--- src/rtl/ifu_pkg.sv ---
// Shared types and defaults for the instruction fetch unit.
// HALT_DETECT_EN (optional macro) enables the HALTED state in instr_fetch_unit.
package ifu_pkg;

   localparam int unsigned IFU_ADDR_W = 8;
   localparam int unsigned IFU_DATA_W = 8;
   localparam logic [7:0]  IFU_HALT_OPCODE = 8'hFF;

   typedef enum logic [2:0] {
      IDLE   = 3'd0,
      REQ    = 3'd1,
      RESP   = 3'd2,
      HOLD   = 3'd3,
      HALTED = 3'd4
   } ifu_state_e;

endpackage

--- src/rtl/ifu_pc.sv ---
// Program counter for the fetch unit: async reset, jump load, wrapping increment.
module ifu_pc
   import ifu_pkg::*;
#(
   parameter int unsigned          ADDR_W   = IFU_ADDR_W,
   parameter logic [ADDR_W-1:0]    RESET_PC = {ADDR_W{1'b0}}
) (
   input  logic              clk,
   input  logic              rst_n,
   input  logic              load,
   input  logic [ADDR_W-1:0] load_addr,
   input  logic              inc,
   output logic [ADDR_W-1:0] pc
);

   logic [ADDR_W-1:0] pc_r;

   // PC update: load beats increment; the add wraps modulo 2^ADDR_W.
   always_ff @(posedge clk or negedge rst_n) begin
      if (!rst_n) begin
         pc_r <= RESET_PC;
      end else if (load) begin
         pc_r <= load_addr;
      end else if (inc) begin
         pc_r <= pc_r + {{(ADDR_W-1){1'b0}}, 1'b1};
      end else begin
         pc_r <= pc_r;
      end
   end

   assign pc = pc_r;

endmodule

--- src/rtl/instr_fetch_unit.sv ---
// Instruction fetch FSM: drives the 1-cycle instruction RAM and hands bytes to the decoder.
// Optional macro HALT_DETECT_EN: consuming HALT_OPCODE parks the unit in HALTED until a jump.
module instr_fetch_unit
   import ifu_pkg::*;
#(
   parameter int unsigned       ADDR_W      = IFU_ADDR_W,
   parameter int unsigned       DATA_W      = IFU_DATA_W,
   parameter logic [ADDR_W-1:0] RESET_PC    = {ADDR_W{1'b0}},
   parameter logic [DATA_W-1:0] HALT_OPCODE = DATA_W'(IFU_HALT_OPCODE)
) (
   input  logic              clk,
   input  logic              rst_n,
   input  logic              run,
   input  logic              jump_en,
   input  logic [ADDR_W-1:0] jump_addr,
   output logic [ADDR_W-1:0] iAddr,
   output logic              FETCH,
   input  logic [DATA_W-1:0] instr,
   output logic [DATA_W-1:0] instr_out,
   output logic              instr_valid,
   input  logic              instr_ready,
   output logic [ADDR_W-1:0] pc_out,
   output logic              halted
);

`ifdef HALT_DETECT_EN
   localparam logic HALT_EN = 1'b1;
`else
   localparam logic HALT_EN = 1'b0;
`endif

   ifu_state_e        state_r, state_next_s;
   logic [DATA_W-1:0] instr_out_r, instr_out_next_s;
   logic              valid_r, valid_next_s;
   logic              halted_r, halted_next_s;
   logic              fetch_r;
   logic              pc_load_s, pc_inc_s;
   logic [ADDR_W-1:0] pc_s;

   ifu_pc #(
      .ADDR_W   (ADDR_W),
      .RESET_PC (RESET_PC)
   ) u_pc (
      .clk       (clk),
      .rst_n     (rst_n),
      .load      (pc_load_s),
      .load_addr (jump_addr),
      .inc       (pc_inc_s),
      .pc        (pc_s)
   );

   // Next-state logic; a jump overrides everything, including a pending handshake.
   always_comb begin
      state_next_s     = state_r;
      instr_out_next_s = instr_out_r;
      valid_next_s     = valid_r;
      halted_next_s    = halted_r;
      pc_load_s        = 1'b0;
      pc_inc_s         = 1'b0;
      if (jump_en) begin
         pc_load_s     = 1'b1;
         valid_next_s  = 1'b0;
         halted_next_s = 1'b0;
         state_next_s  = run ? REQ : IDLE;
      end else begin
         case (state_r)
            IDLE: begin
               if (run) begin
                  state_next_s = REQ;
               end else begin
                  state_next_s = IDLE;
               end
            end
            REQ: begin
               state_next_s = RESP;
            end
            RESP: begin
               instr_out_next_s = instr;
               valid_next_s     = 1'b1;
               state_next_s     = HOLD;
            end
            HOLD: begin
               if (instr_ready) begin
                  valid_next_s = 1'b0;
                  if (HALT_EN && (instr_out_r == HALT_OPCODE)) begin
                     halted_next_s = 1'b1;
                     state_next_s  = HALTED;
                  end else begin
                     pc_inc_s     = 1'b1;
                     state_next_s = run ? REQ : IDLE;
                  end
               end else begin
                  state_next_s = HOLD;
               end
            end
            HALTED: begin
               state_next_s = HALTED;
            end
            default: begin
               valid_next_s = 1'b0;
               state_next_s = IDLE;
            end
         endcase
      end
   end

   // State, capture register and registered strobes.
   always_ff @(posedge clk or negedge rst_n) begin
      if (!rst_n) begin
         state_r     <= IDLE;
         instr_out_r <= {DATA_W{1'b0}};
         valid_r     <= 1'b0;
         halted_r    <= 1'b0;
         fetch_r     <= 1'b0;
      end else begin
         state_r     <= state_next_s;
         instr_out_r <= instr_out_next_s;
         valid_r     <= valid_next_s;
         halted_r    <= halted_next_s;
         fetch_r     <= (state_next_s == REQ);
      end
   end

   assign iAddr       = pc_s;
   assign pc_out      = pc_s;
   assign FETCH       = fetch_r;
   assign instr_out   = instr_out_r;
   assign instr_valid = valid_r;
   assign halted      = halted_r;

endmodule

--- config.mk ---
export PLATFORM = ihp-sg13g2
export DESIGN_NAME = instr_fetch_unit
export DESIGN_NICKNAME = d
export VERILOG_FILES = /design/src/rtl/ifu_pkg.sv /design/src/rtl/ifu_pc.sv /design/src/rtl/instr_fetch_unit.sv
export SDC_FILE = /design/constraint.sdc
export NUM_CORES = 1
export LEC_CHECK = 0
export BUFFER_PORTS_ARGS = -buffer_cell sg13g2_buf_2
export CORE_AREA = 22 22 85 88
export CTS_CLUSTER_DIAMETER = 60
export CTS_CLUSTER_SIZE = 7
export DETAILED_ROUTE_END_ITERATION = 8
export DIE_AREA = 0 0 107 110
export MAX_ROUTING_LAYER = Metal4
export PLACE_DENSITY = 0.91
export SLEW_MARGIN = 10
export SYNTH_ARGS = -nofsm -noshare
export SYNTH_HDL_FRONTEND = slang
export SYNTH_HIERARCHICAL = 1
export SYNTH_SLANG_ARGS = --single-unit
--- constraint.sdc ---
create_clock -name clk -period 1.8 [get_ports clk]
set_input_delay 0.36 -clock clk [delete_from_list [all_inputs] [get_ports clk]]
set_output_delay 0.36 -clock clk [all_outputs]
set_load 0.02 [all_outputs]
# Word-level counts from Yosys, hierarchy flattened

Index checks and enable logic that the tools add are counted.

Bits in registers: 21
Bits of input ports: 21
Word-level logic and storage cells: 32

Add/sub/neg operators: 1
Equal/unequal tests: 7
Multiplexer cells: 13
Bitwise gates (word level): 1
Reductions and logical operators: 5

Operators by type and width:

| kind                  | number |
|---|---|
| $mux W8               | 2 |
| $pmux W3 S5           | 1 |
| $add A8 B1 Y8 const B | 1 |
| $mux W1               | 7 |
| $eq A3 B1 Y1 const B  | 2 |
| $eq A3 B2 Y1 const B  | 2 |
| $mux W3               | 2 |
| $reduce_and A2 Y1     | 2 |
| $eq A3 B3 Y1 const B  | 1 |
| $logic_not A3 Y1      | 1 |
| $ne A3 B3 Y1 const B  | 1 |
| $pmux W1 S3           | 1 |
| $reduce_or A3 Y1      | 1 |
| $ne A2 B1 Y1 const B  | 1 |
| $reduce_bool A2 Y1    | 1 |
| $not A1 Y1            | 1 |

# Longest topological paths before layout

Gate-level depths: netlist of run 1.

Word-level depth: 5
Mapped depth: 6
Mapped depth without buffers: 5

# Cells and area by module

The synthesis of run 1 kept the hierarchy.

Modules (own cells, without submodules):

| module           | instances | cells each | area each (µm²) | seq. area each (µm²) |
|---|---|---|---|---|
| instr_fetch_unit | 1         | 55         | 1086.8          | 636.9 |
| ifu_pc           | 1         | 51         | 812.8           | 391.9 |

# Worst setup path before layout of run 1

OpenSTA, ideal clock, no wires.

Path kind: input to register
Start point: input jump_en
End point: register u_pc.pc_r[7], in the netlist u_pc/pc[7]
Setup time: 0.121 ns
Arrival: 1.073 ns
Setup slack: 0.607 ns
Cell stages on the path: 6
Path buffers: 1
Cell sequence: nor2b_2 > and4_1 > nand3_1 > buf_2 > or4_1 > nand3_1

Cells in the longest elaborated chain, start to end: 2

Ends and longest elaborated chain:

| element                      | line                   | text |
|---|---|---|
| from (decl)                  | instr_fetch_unit.sv:14 | `input logic jump_en,` |
| $mux W1                      | instr_fetch_unit.sv:60 | `if (jump_en) begin` |
| named net pc_inc_s           | instr_fetch_unit.sv:37 | `logic pc_load_s, pc_inc_s;` |
| $reduce_bool A2 Y1 (no line) | --                     |  |
| to (signal assigned)         | ifu_pc.sv:23           | `pc_r <= load_addr;` |
| to (signal assigned)         | ifu_pc.sv:25           | `pc_r <= pc_r + {{(ADDR_W-1){1'b0}}, 1'b1};` |
| to (signal assigned)         | ifu_pc.sv:27           | `pc_r <= pc_r;` |
| to (decl)                    | ifu_pc.sv:16           | `logic [ADDR_W-1:0] pc_r;` |

The timed path passes the listed nets, and every way through them passes these cells.
A chain may end at the register's enable or synchronous reset.

# Final worst setup path of run 1

Start point: register state_r[1]
End point: register u_pc.pc_r[4], in the netlist u_pc/pc[4]

Cells in the longest elaborated chain, start to end: 4

Ends and longest elaborated chain:

| element                      | line                    | text |
|---|---|---|
| from (decl)                  | instr_fetch_unit.sv:32  | `ifu_state_e state_r, state_next_s;` |
| from (signal assigned)       | instr_fetch_unit.sv:116 | `state_r <= state_next_s;` |
| $eq A3 B2 Y1                 | instr_fetch_unit.sv:66  | `case (state_r)` |
| $mux W1                      | instr_fetch_unit.sv:66  |  |
| $mux W1                      | instr_fetch_unit.sv:60  |  |
| named net pc_inc_s           | instr_fetch_unit.sv:37  |  |
| $reduce_bool A2 Y1 (no line) | --                      |  |

The timed path passes the listed nets, and every way through them passes these cells.

==> results of run 1 <==
## critical path, cell delays in order, from the launching register on
cell and delay [ns]:
dfrbpq_1 0.27, nor2b_2 0.17, and4_1 0.23, nand3_1 0.21, buf_1 0.17, or4_1 0.20
nand3_1 0.05
## metal layers
metal | vias to the layer above | global-route usage [%] | share of wire, %
Metal3 | 10 | 7.23 | 38
Metal2 | 397 | 14.6 | 61
Metal1 | 471 | - | -
Metal4 | 0 | 0 | 0.82
Metal5 | - | - | 0
## power by group
group          switching (mW)  total (mW)  internal, mW
registers              0.0397       0.770         0.731
logic                   0.130       0.241         0.111
clock network          0.0969       0.157        0.0604
## logic make-up after synthesis
family	after synthesis	share of synthesized area, %
compound gates	17	8.21
xor+xnor	4	3.06
buf+inv	14	6.40
flops	21	54.2
mux	8	7.64
other cells	1	0.382
simple gates	41	20.2
## cells in the final DEF (no fill, tap or decap)
| master | instances |
|---|---|
| buf_1 | 8 |
| nand2_1 | 11 |
| nand2_2 | 1 |
| buf_2 | 51 |
| or4_1 | 4 |
| nor4_1 | 1 |
| a22oi_1 | 1 |
| nor2b_1 | 4 |
| nand4_1 | 2 |
| nand3_1 | 7 |
| dfrbpq_1 | 21 |
| o21ai_1 | 11 |
| inv_1 | 4 |
| nor2_1 | 5 |
| nor2b_2 | 1 |
| and4_1 | 1 |
| nor3_1 | 1 |
| tielo | 1 |
| mux2_1 | 8 |
| xnor2_1 | 1 |
| nand2b_1 | 2 |
| nor2_2 | 1 |
| xor2_1 | 3 |
| a21oi_1 | 5 |
## final cells by class
| class | instances | area [um2] | area share [%] |
|---|---|---|---|
| Tie cell | 1 | 7.26 | 0.313 |
| Multi-Input combinational cell | 70 | 742 | 32.0 |
| Inverter | 1 | 5.44 | 0.235 |
| Sequential cell | 21 | 1030 | 44.3 |
| Clock buffer | 5 | 45.4 | 1.95 |
| Timing Repair Buffer | 54 | 475 | 20.5 |
| Clock inverter | 3 | 16.3 | 0.704 |
## path summary, 6_finish.rpt
check,from,to
min,jump_addr[3],u_pc/pc[3]$_DFFE_PN0P_
max in group asynchronous,rst_n,state_r[0]$_DFF_PN0_
min reg2reg,state_r[2]$_DFF_PN0_,state_r[1]$_DFF_PN0_
max,state_r[1]$_DFF_PN0_,u_pc/pc[4]$_DFFE_PN0P_
max reg2reg,state_r[1]$_DFF_PN0_,u_pc/pc[4]$_DFFE_PN0P_
min in group asynchronous,rst_n,instr_out[5]$_DFFE_PN0P_
## synthesized netlist by cell type
cell	n
nand4_1	2
nand2_2	1
nor2_2	1
nand3_1	7
nor2b_2	1
buf_2	3
a22oi_1	1
nand2b_1	2
nor3_1	1
a21oi_1	5
nand2_1	11
nor4_1	1
xor2_1	3
dfrbpq_1	21
mux2_1	8
inv_1	1
nor2b_1	4
buf_8	1
o21ai_1	11
nor2_1	5
tielo	1
or4_1	4
and4_1	1
buf_1	9
xnor2_1	1
## per-stage QoR
step           std cells  cell area (um2)  util [%]  hold slack [ns]  power [mW]
6_report             155             2320      57.4            0.319        1.17
4_1_cts              155             2320      57.4            0.314        1.18
3_3_place_gp         147             2260      55.9            0.293        1.01
2_1_floorplan        106             1900         -            0.285       0.911
3_5_place_dp         147             2260      55.9            0.309        1.02
5_1_grt              155             2320      57.4            0.300        1.22
## flip-flops by register name, summed over array words and instances (netlist names)
name	cells
FETCH	1
instr_out	8
instr_valid	1
state_r	3
u_pc/pc	8
==> results.yml, run 1 <==
global_routing:
  grt_max_degree: 9
  antenna_found_initial: 0
  grt_overflow: 0
  grt_pass1_vias: 886
  grt_usage_pct: 7.28
  grt_pass1_wl_um: 6420
cells_and_area:
  nNetsFinal: 175
  drive_gt1_share_pct: 34.8
  fillers: 232
  insertedDiodeCount: 0
  syn2layout_area_growth_pct: 22.2
routing:
  drt-initial-drc-count: 53
  wl_metal2_um: 2610
  vias: 878
  antenna_left: 0
  wirelength_um: 4260
  wl_per_cell_um: 27.5
  drc: 0
  metal4_length_um: 35
  via_per_inst: 5.66
  dr.pass1.iters: 4
  wl_metal3_um: 1610
worst_setup_path:
  cp.arrival_ns: 1.49
  rr_worst_depth: 6
  cp_max_fo: 8
  required_ns: 1.87
  crit_path_end_kind: "register"
  ff2ff_setup_slack_ns: 0.39
  cp-start-kind: "register"
  path_class: "reg2reg"
floorplanning:
  ios: 48
  die_area_um2: 11800
  die_h_um: 110
  start_util_pct: 47.0
  die-width_um: 107
  core-area_um2: 4040
  num_rows: 17
  nWellTaps: 0
cts:
  cts_buffers: 5
  worstSkewPairLatency_ns: 0.19
  cts_sinks: 21
  clk_pin_slew_worst_paths_ns: 0.07
  cts_buffer_depth: 2
  root_buffer: "buf_2"
  cts_setup_buffers: 0
  cts_resized: 0
  cts_max_level: 2
  tritoncts: "built"
  hold_buffers: 0
sta:
  setup_tns_ns: 0
  drv_fanout: 0
  maxSlewViolCount: 0
  relSlewSlack_pct: 91.6
  setup_slack_ns: 0.388
  hold_viol_final: 0
  max_freq_mhz: 708
  worst_pin_slew_ns: 0.211
  setup_violations: 0
  min_period_over_period_pct: 78.4
  grt_setup_unrepaired: "false"
  finalClockSkew_ns: 0.00797
  fin_crit_ns: 1.41
synth:
  netlist-cell-type-count: 25
  syn-cell-area_um2: 1900
  yosysWarnings: 4
  synth_area_leader_cell: "dfrbpq_1"
  synth_fp_nets: 127
  syn_area_per_cell_um2: 17.9
  ys_seq_area_share_pct: 54.2
  ys_ff_latch: 21
  synthTopCellsByArea: "dfrbpq_1 (54%), mux2_1 (7.6%), o21ai_1 (5.3%), nand2_1 (4.2%), buf_1 (3.4%)"
  yosysTopAreaCellShare_pct: 54.2
  syn-instance-count: 106
power:
  vdd_drop_max_uv: 2200
  p_leak_nw: 118
  cellPowerDensity_nw_per_um2: 503
status:
  outcome: "finished, final reports clean"
place:
  preCtsSetupSlack_ns: 0.305
  io_buffers: 46
  dp_hpwl_um: 3590
  gp_congestion: 0.642
worst_hold_path:
  hold_path_depth: 3
  hp-class: "in2reg"
job:
  max_cap_violations: 0
Power figures use the tool's default switching activity.
==> run 2: changes to the inputs <==
--- a/config.mk
+++ b/config.mk
@@ -6,13 +6,13 @@
 export NUM_CORES = 1
 export LEC_CHECK = 0
 export BUFFER_PORTS_ARGS = -buffer_cell sg13g2_buf_2
-export CORE_AREA = 22 22 85 88
+export CORE_MARGIN = 22
+export CORE_UTILIZATION = 48
 export CTS_CLUSTER_DIAMETER = 60
 export CTS_CLUSTER_SIZE = 7
 export DETAILED_ROUTE_END_ITERATION = 8
-export DIE_AREA = 0 0 107 110
 export MAX_ROUTING_LAYER = Metal4
-export PLACE_DENSITY = 0.91
+export PLACE_DENSITY = 0.9
 export SLEW_MARGIN = 10
 export SYNTH_ARGS = -nofsm -noshare
 export SYNTH_HDL_FRONTEND = slang
==> constraint.sdc (replaced) <==
create_clock -name clk -period 1.46 [get_ports clk]
set_input_delay 0.292 -clock clk [delete_from_list [all_inputs] [get_ports clk]]
set_output_delay 0.292 -clock clk [all_outputs]
set_load 0.02 [all_outputs]
==> run 2 against run 1 <==
Combinational power up 23%. Worst hold slack worse by 0.063 ns. Sequential cell count unchanged. Die area down 2.9%. Largest power group unchanged.
==> results.yml, run 2 (synthesis results as in run 1) <==
routing:
  dr.pass1.iters: 4
  wl_metal3_um: 1780
  drt-initial-drc-count: 46
  via_per_inst: 5.61
  wl_metal2_um: 2210
  drc: 0
  antenna_left: 0
  metal4_length_um: 42
  wl_per_cell_um: 25.8
  wirelength_um: 4030
  vias: 875
global_routing:
  grt_pass1_vias: 877
  grt_pass1_wl_um: 5950
  grtUsagemetal3_pct: 7.51
  grt-busiest-layer: "Metal2"
  grt_overflow: 0
  metal2_usage_pct: 13.1
  grt_max_degree: 9
  antenna_found_initial: 0
  grt_usage_pct: 6.94
  use_metal4_pct: 0
power:
  vdd_drop_max_uv: 4160
  power.switching_mw: 0.325
  intPower_mw: 1.11
  p_leak_nw: 102
  pwr-share-clk_pct: 13.7
  finalPower_mw: 1.44
  cellPowerDensity_nw_per_um2: 618
  pwr-share-comb_pct: 20.6
  p_seq_share_pct: 65.7
  swShare_pct: 22.6
sta:
  setup_violations: 0
  setup_tns_ns: 0
  worst_pin_slew_ns: 0.347
  finalClockSkew_ns: 0.00875
  hold_viol_final: 0
  min_period_over_period_pct: 92.6
  fin_crit_ns: 1.35
  relSlewSlack_pct: 86.2
  grt_setup_unrepaired: "false"
  max_freq_mhz: 740
  maxSlewViolCount: 0
  drv_fanout: 0
floorplanning:
  core-area_um2: 3770
  nWellTaps: 0
  ios: 48
  die-width_um: 107
  die_area_um2: 11400
  num_rows: 16
  start_util_pct: 50.3
  die_h_um: 107
status:
  outcome: "finished, final reports clean"
place:
  dp_hpwl_um: 3270
  io_buffers: 46
  place_inst: 148
  gp_congestion: 0.688
cells_and_area:
  drive_gt1_share_pct: 34.6
  fin_cells: 156
  insertedDiodeCount: 0
  nNetsFinal: 176
  final_common_cell: "buf_2"
  layout_common_cells: "buf_2 (51), dfrbpq_1 (21), o21ai_1 (11), nand2_1 (11), buf_1 (9)"
  syn2layout_area_growth_pct: 22.5
cts:
  cts_resized: 0
  cts_buffers: 5
  hold_buffers: 0
  tritoncts: "built"
  cts_buffer_depth: 2
  clk_pin_slew_worst_paths_ns: 0.07
  cts_setup_buffers: 0
  root_buffer: "buf_2"
  worstSkewPairLatency_ns: 0.19
  cts_max_level: 2
  cts_sinks: 21
worst_setup_path:
  cp_max_fo: 8
  path_class: "reg2reg"
  cp.arrival_ns: 1.43
  crit_path_end_kind: "register"
  required_ns: 1.54
  cp-start-kind: "register"
worst_hold_path:
  hp-class: "in2reg"
job:
  max_cap_violations: 0
-- run 2: layer usage --
layer / vias to the layer above / part of all wire (%)
Metal1: 475 / -
Metal2: 381 / 55
Metal5: - / 0
Metal4: 0 / 1.0
Metal3: 19 / 44
-- run 2: worst max-delay path, stage by stage (launching register included) --
cell and delay [ns]:
dfrbpq_1 0.24, inv_1 0.11, and4_1 0.24, nand3_1 0.33, buf_1 0.16, o21ai_1 0.10, nand3_1 0.08
-- run 2: layout make-up --
class / instances / area [um2]
tie cells: 1 / 7.26
inverters: 1 / 5.44
fillers: 204 / 1450
repair buffers: 55 / 483
flip-flops and latches: 21 / 1030
clock inverters: 3 / 16.3
clock buffers: 5 / 45.4
multi-input cells: 70 / 742
-- run 2: path summary, 6_finish.rpt --
path                                          start                  endpoint  slack (ns)  depth (start not counted)
setup / recovery               state_r[2]$_DFF_PN0_    u_pc/pc[4]$_DFFE_PN0P_        0.11                          6
hold / removal                                  run           FETCH$_DFF_PN0_        0.26                          3
setup reg to reg               state_r[2]$_DFF_PN0_    u_pc/pc[4]$_DFFE_PN0P_        0.11                          6
hold reg to reg            instr_out[4]$_DFFE_PN0P_  instr_out[4]$_DFFE_PN0P_        0.32                          1
max in group asynchronous                     rst_n  instr_out[0]$_DFFE_PN0P_        0.86                          2
min in group asynchronous                     rst_n    u_pc/pc[5]$_DFFE_PN0P_        0.31                          1
-- run 2: through the flow --
step / hold slack, ns / area, um2 / worst slack (ns) / utilization [%]
6_report: 0.257 / 2330 / 0.108 / 61.7
3_3_place_gp: 0.298 / 2270 / 0.0844 / 60.0
4_1_cts: 0.250 / 2330 / 0.102 / 61.7
2_1_floorplan: 0.285 / 1900 / 0.321 / -
3_5_place_dp: 0.309 / 2270 / -0.0196 / 60.0
5_1_grt: 0.235 / 2330 / 0.0183 / 61.7
-- run 2: power groups by stage --
stage,Combinational [mW],Sequential (mW),Clock [mW]
floorplan,0.115,1.01,0
global placement,0.298,0.953,0
detailed placement,0.300,0.959,0
CTS,0.302,0.947,0.203
global route,0.319,0.953,0.220
finish,0.296,0.944,0.198
==> run 3: changes to the inputs <==
--- a/config.mk
+++ b/config.mk
@@ -5,6 +5,7 @@
 export SDC_FILE = /design/constraint.sdc
 export NUM_CORES = 1
 export LEC_CHECK = 0
+export ABC_AREA = 1
 export BUFFER_PORTS_ARGS = -buffer_cell sg13g2_buf_2
 export CORE_MARGIN = 22
 export CORE_UTILIZATION = 48
==> run 3 against run 2 <==
Cell count up 13%. Setup slack better by 0.33 ns. Via count up 8.3%. Global-route usage up 0.59 points. Clock power about the same. Worst hold slack better by 0.0059 ns. Wire length up 4.2%. First-iteration DRC count up 72%. Die area up 0.45%.
==> results.yml, run 3 <==
cts:
  cts_setup_buffers: 0
  cts_resized: 0
  clk_pin_slew_worst_paths_ns: 0.06
  cts_buffers: 5
  worstSkewPairLatency_ns: 0.20
  cts_sinks: 21
  root_buffer: "buf_2"
  tritoncts: "built"
  cts_max_level: 2
  cts_buffer_depth: 2
  hold_buffers: 0
worst_setup_path:
  cp_max_fo: 5
  path_class: "reg2reg"
  crit_path_end_kind: "register"
  required_ns: 1.54
  cp.arrival_ns: 1.10
  cp-start-kind: "register"
floorplanning:
  core-area_um2: 3800
  die_h_um: 107
  die-width_um: 107
  start_util_pct: 50.3
  num_rows: 16
  ios: 48
  die_area_um2: 11500
  nWellTaps: 0
sta:
  max_freq_mhz: 982
  finalClockSkew_ns: 0.00306
  maxSlewViolCount: 0
  setup_violations: 0
  min_period_over_period_pct: 69.8
  worst_pin_slew_ns: 0.269
  hold_viol_final: 0
  drv_fanout: 0
  fin_crit_ns: 1.02
  setup_tns_ns: 0
  relSlewSlack_pct: 89.3
  grt_setup_unrepaired: "false"
synth:
  ys_top_cells_by_count: "dfrbpq_1 (21), nand2_1 (21), inv_1 (18)"
  yosysWarnings: 4
  syn_area_per_cell_um2: 15.2
  synth_area_leader_cell: "dfrbpq_1"
  syn-instance-count: 126
  ys_seq_area_share_pct: 53.8
  synth_fp_nets: 147
  yosysTopAreaCellShare_pct: 53.8
  ys_ff_latch: 21
  netlist-cell-type-count: 22
  ys.flop_type: "dfrbpq_1"
  synthTopCellsByArea: "dfrbpq_1 (54%), nand2_1 (8.0%), o21ai_1 (6.2%), nor2_1 (5.3%), inv_1 (5.1%)"
  syn-cell-area_um2: 1910
worst_hold_path:
  hp-class: "in2reg"
place:
  place_inst: 168
  gp_congestion: 0.660
  io_buffers: 46
  dp_hpwl_um: 3540
routing:
  antenna_left: 0
  dr.pass1.iters: 4
  via_per_inst: 5.39
  wl_per_cell_um: 23.9
  vias: 948
  drc: 0
  drt-initial-drc-count: 79
  wirelength_um: 4200
cells_and_area:
  final_common_cell: "buf_2"
  insertedDiodeCount: 0
  layout_common_cells: "buf_2 (51), dfrbpq_1 (21), inv_1 (21), nand2_1 (21), nor2_1 (14)"
  syn2layout_area_growth_pct: 22.3
  drive_gt1_share_pct: 33.0
  nNetsFinal: 196
  fin_cells: 176
power:
  cellPowerDensity_nw_per_um2: 650
  p_leak_nw: 105
  vdd_drop_max_uv: 3930
job:
  max_cap_violations: 0
global_routing:
  grt_max_degree: 9
  grt_pass1_wl_um: 6320
  grt_usage_pct: 7.53
  grt_pass1_vias: 926
  antenna_found_initial: 0
  grt_overflow: 0
status:
  outcome: "finished, final reports clean"
-- run 3: changes by cell type after synthesis, moves of 3 or more --
cell,previous run,this run
mux2_1,8,0
nor2b_1,4,1
buf_2,3,0
inv_1,1,18
nor2_1,5,14
or4_1,4,0
nand2_1,11,21
a22oi_1,1,7
a21oi_1,5,1
-- run 3: worst paths after layout --
kind | start | end | slack, ns | depth (start not counted)
max reg2reg | u_pc/pc[2]$_DFFE_PN0P_ | u_pc/pc[7]$_DFFE_PN0P_ | 0.44 | 6
max | u_pc/pc[2]$_DFFE_PN0P_ | u_pc/pc[7]$_DFFE_PN0P_ | 0.44 | 6
min reg2reg | instr_out[1]$_DFFE_PN0P_ | instr_out[1]$_DFFE_PN0P_ | 0.30 | 2
max in group asynchronous | rst_n | u_pc/pc[5]$_DFFE_PN0P_ | 0.87 | 2
min | instr[1] | instr_out[1]$_DFFE_PN0P_ | 0.26 | 3
min in group asynchronous | rst_n | FETCH$_DFF_PN0_ | 0.30 | 1
-- run 3: cell families after synthesis --
family                    after synthesis  share of synthesized area, %
other                                   1                         0.379
AOI/OAI and AO/OA                      21                          10.6
buffers and inverters                  30                          11.1
and+or+nand+nor                        50                          21.9
DFF                                    21                          53.8
xor gates and xnor gates                3                          2.28
-- run 3: stage by stage --
stage               instance area (um2)  setup slack, ns  total power [mW]  util (%)  hold WS [ns]
floorplan                          1910            0.520              1.18         -         0.286
global placement                   2280            0.384              1.33      59.9         0.277
detailed placement                 2280            0.303              1.34      59.9         0.283
CTS                                2340            0.455              1.54      61.5         0.253
global route                       2340            0.349              1.59      61.5         0.250
finish                             2340            0.441              1.52      61.5         0.263
-- run 3: critical path, stage by stage, from the launching register on --
cell      delay (ns)
dfrbpq_1        0.25
nand3_1         0.23
nor3_2          0.16
nand2_2         0.08
nand2_1         0.05
nand3_1         0.08
nand2_1         0.04
-- run 3: area by class of cell --
class | instances | area [um2]
tie | 1 | 7.26
clock inverter | 3 | 16.3
inverter | 19 | 109
timing repair buffer | 53 | 468
clock buffer | 5 | 45.4
sequential | 21 | 1030
fill | 202 | 1460
multi-input combinational | 74 | 666
-- run 3: power by group --
part	total, mW	internal, mW	switching (mW)
combinational	0.339	0.135	0.203
clock	0.196	0.0745	0.122
sequential	0.986	0.932	0.0539
total	1.52	1.14	0.379
-- run 3: per-layer routing --
layer	global-route usage (%)	vias up	wire, um
Metal4	0	0	120
Metal2	14.1	406	2150
Metal5	-	-	0
Metal3	8.22	38	1930
Metal1	-	504	-
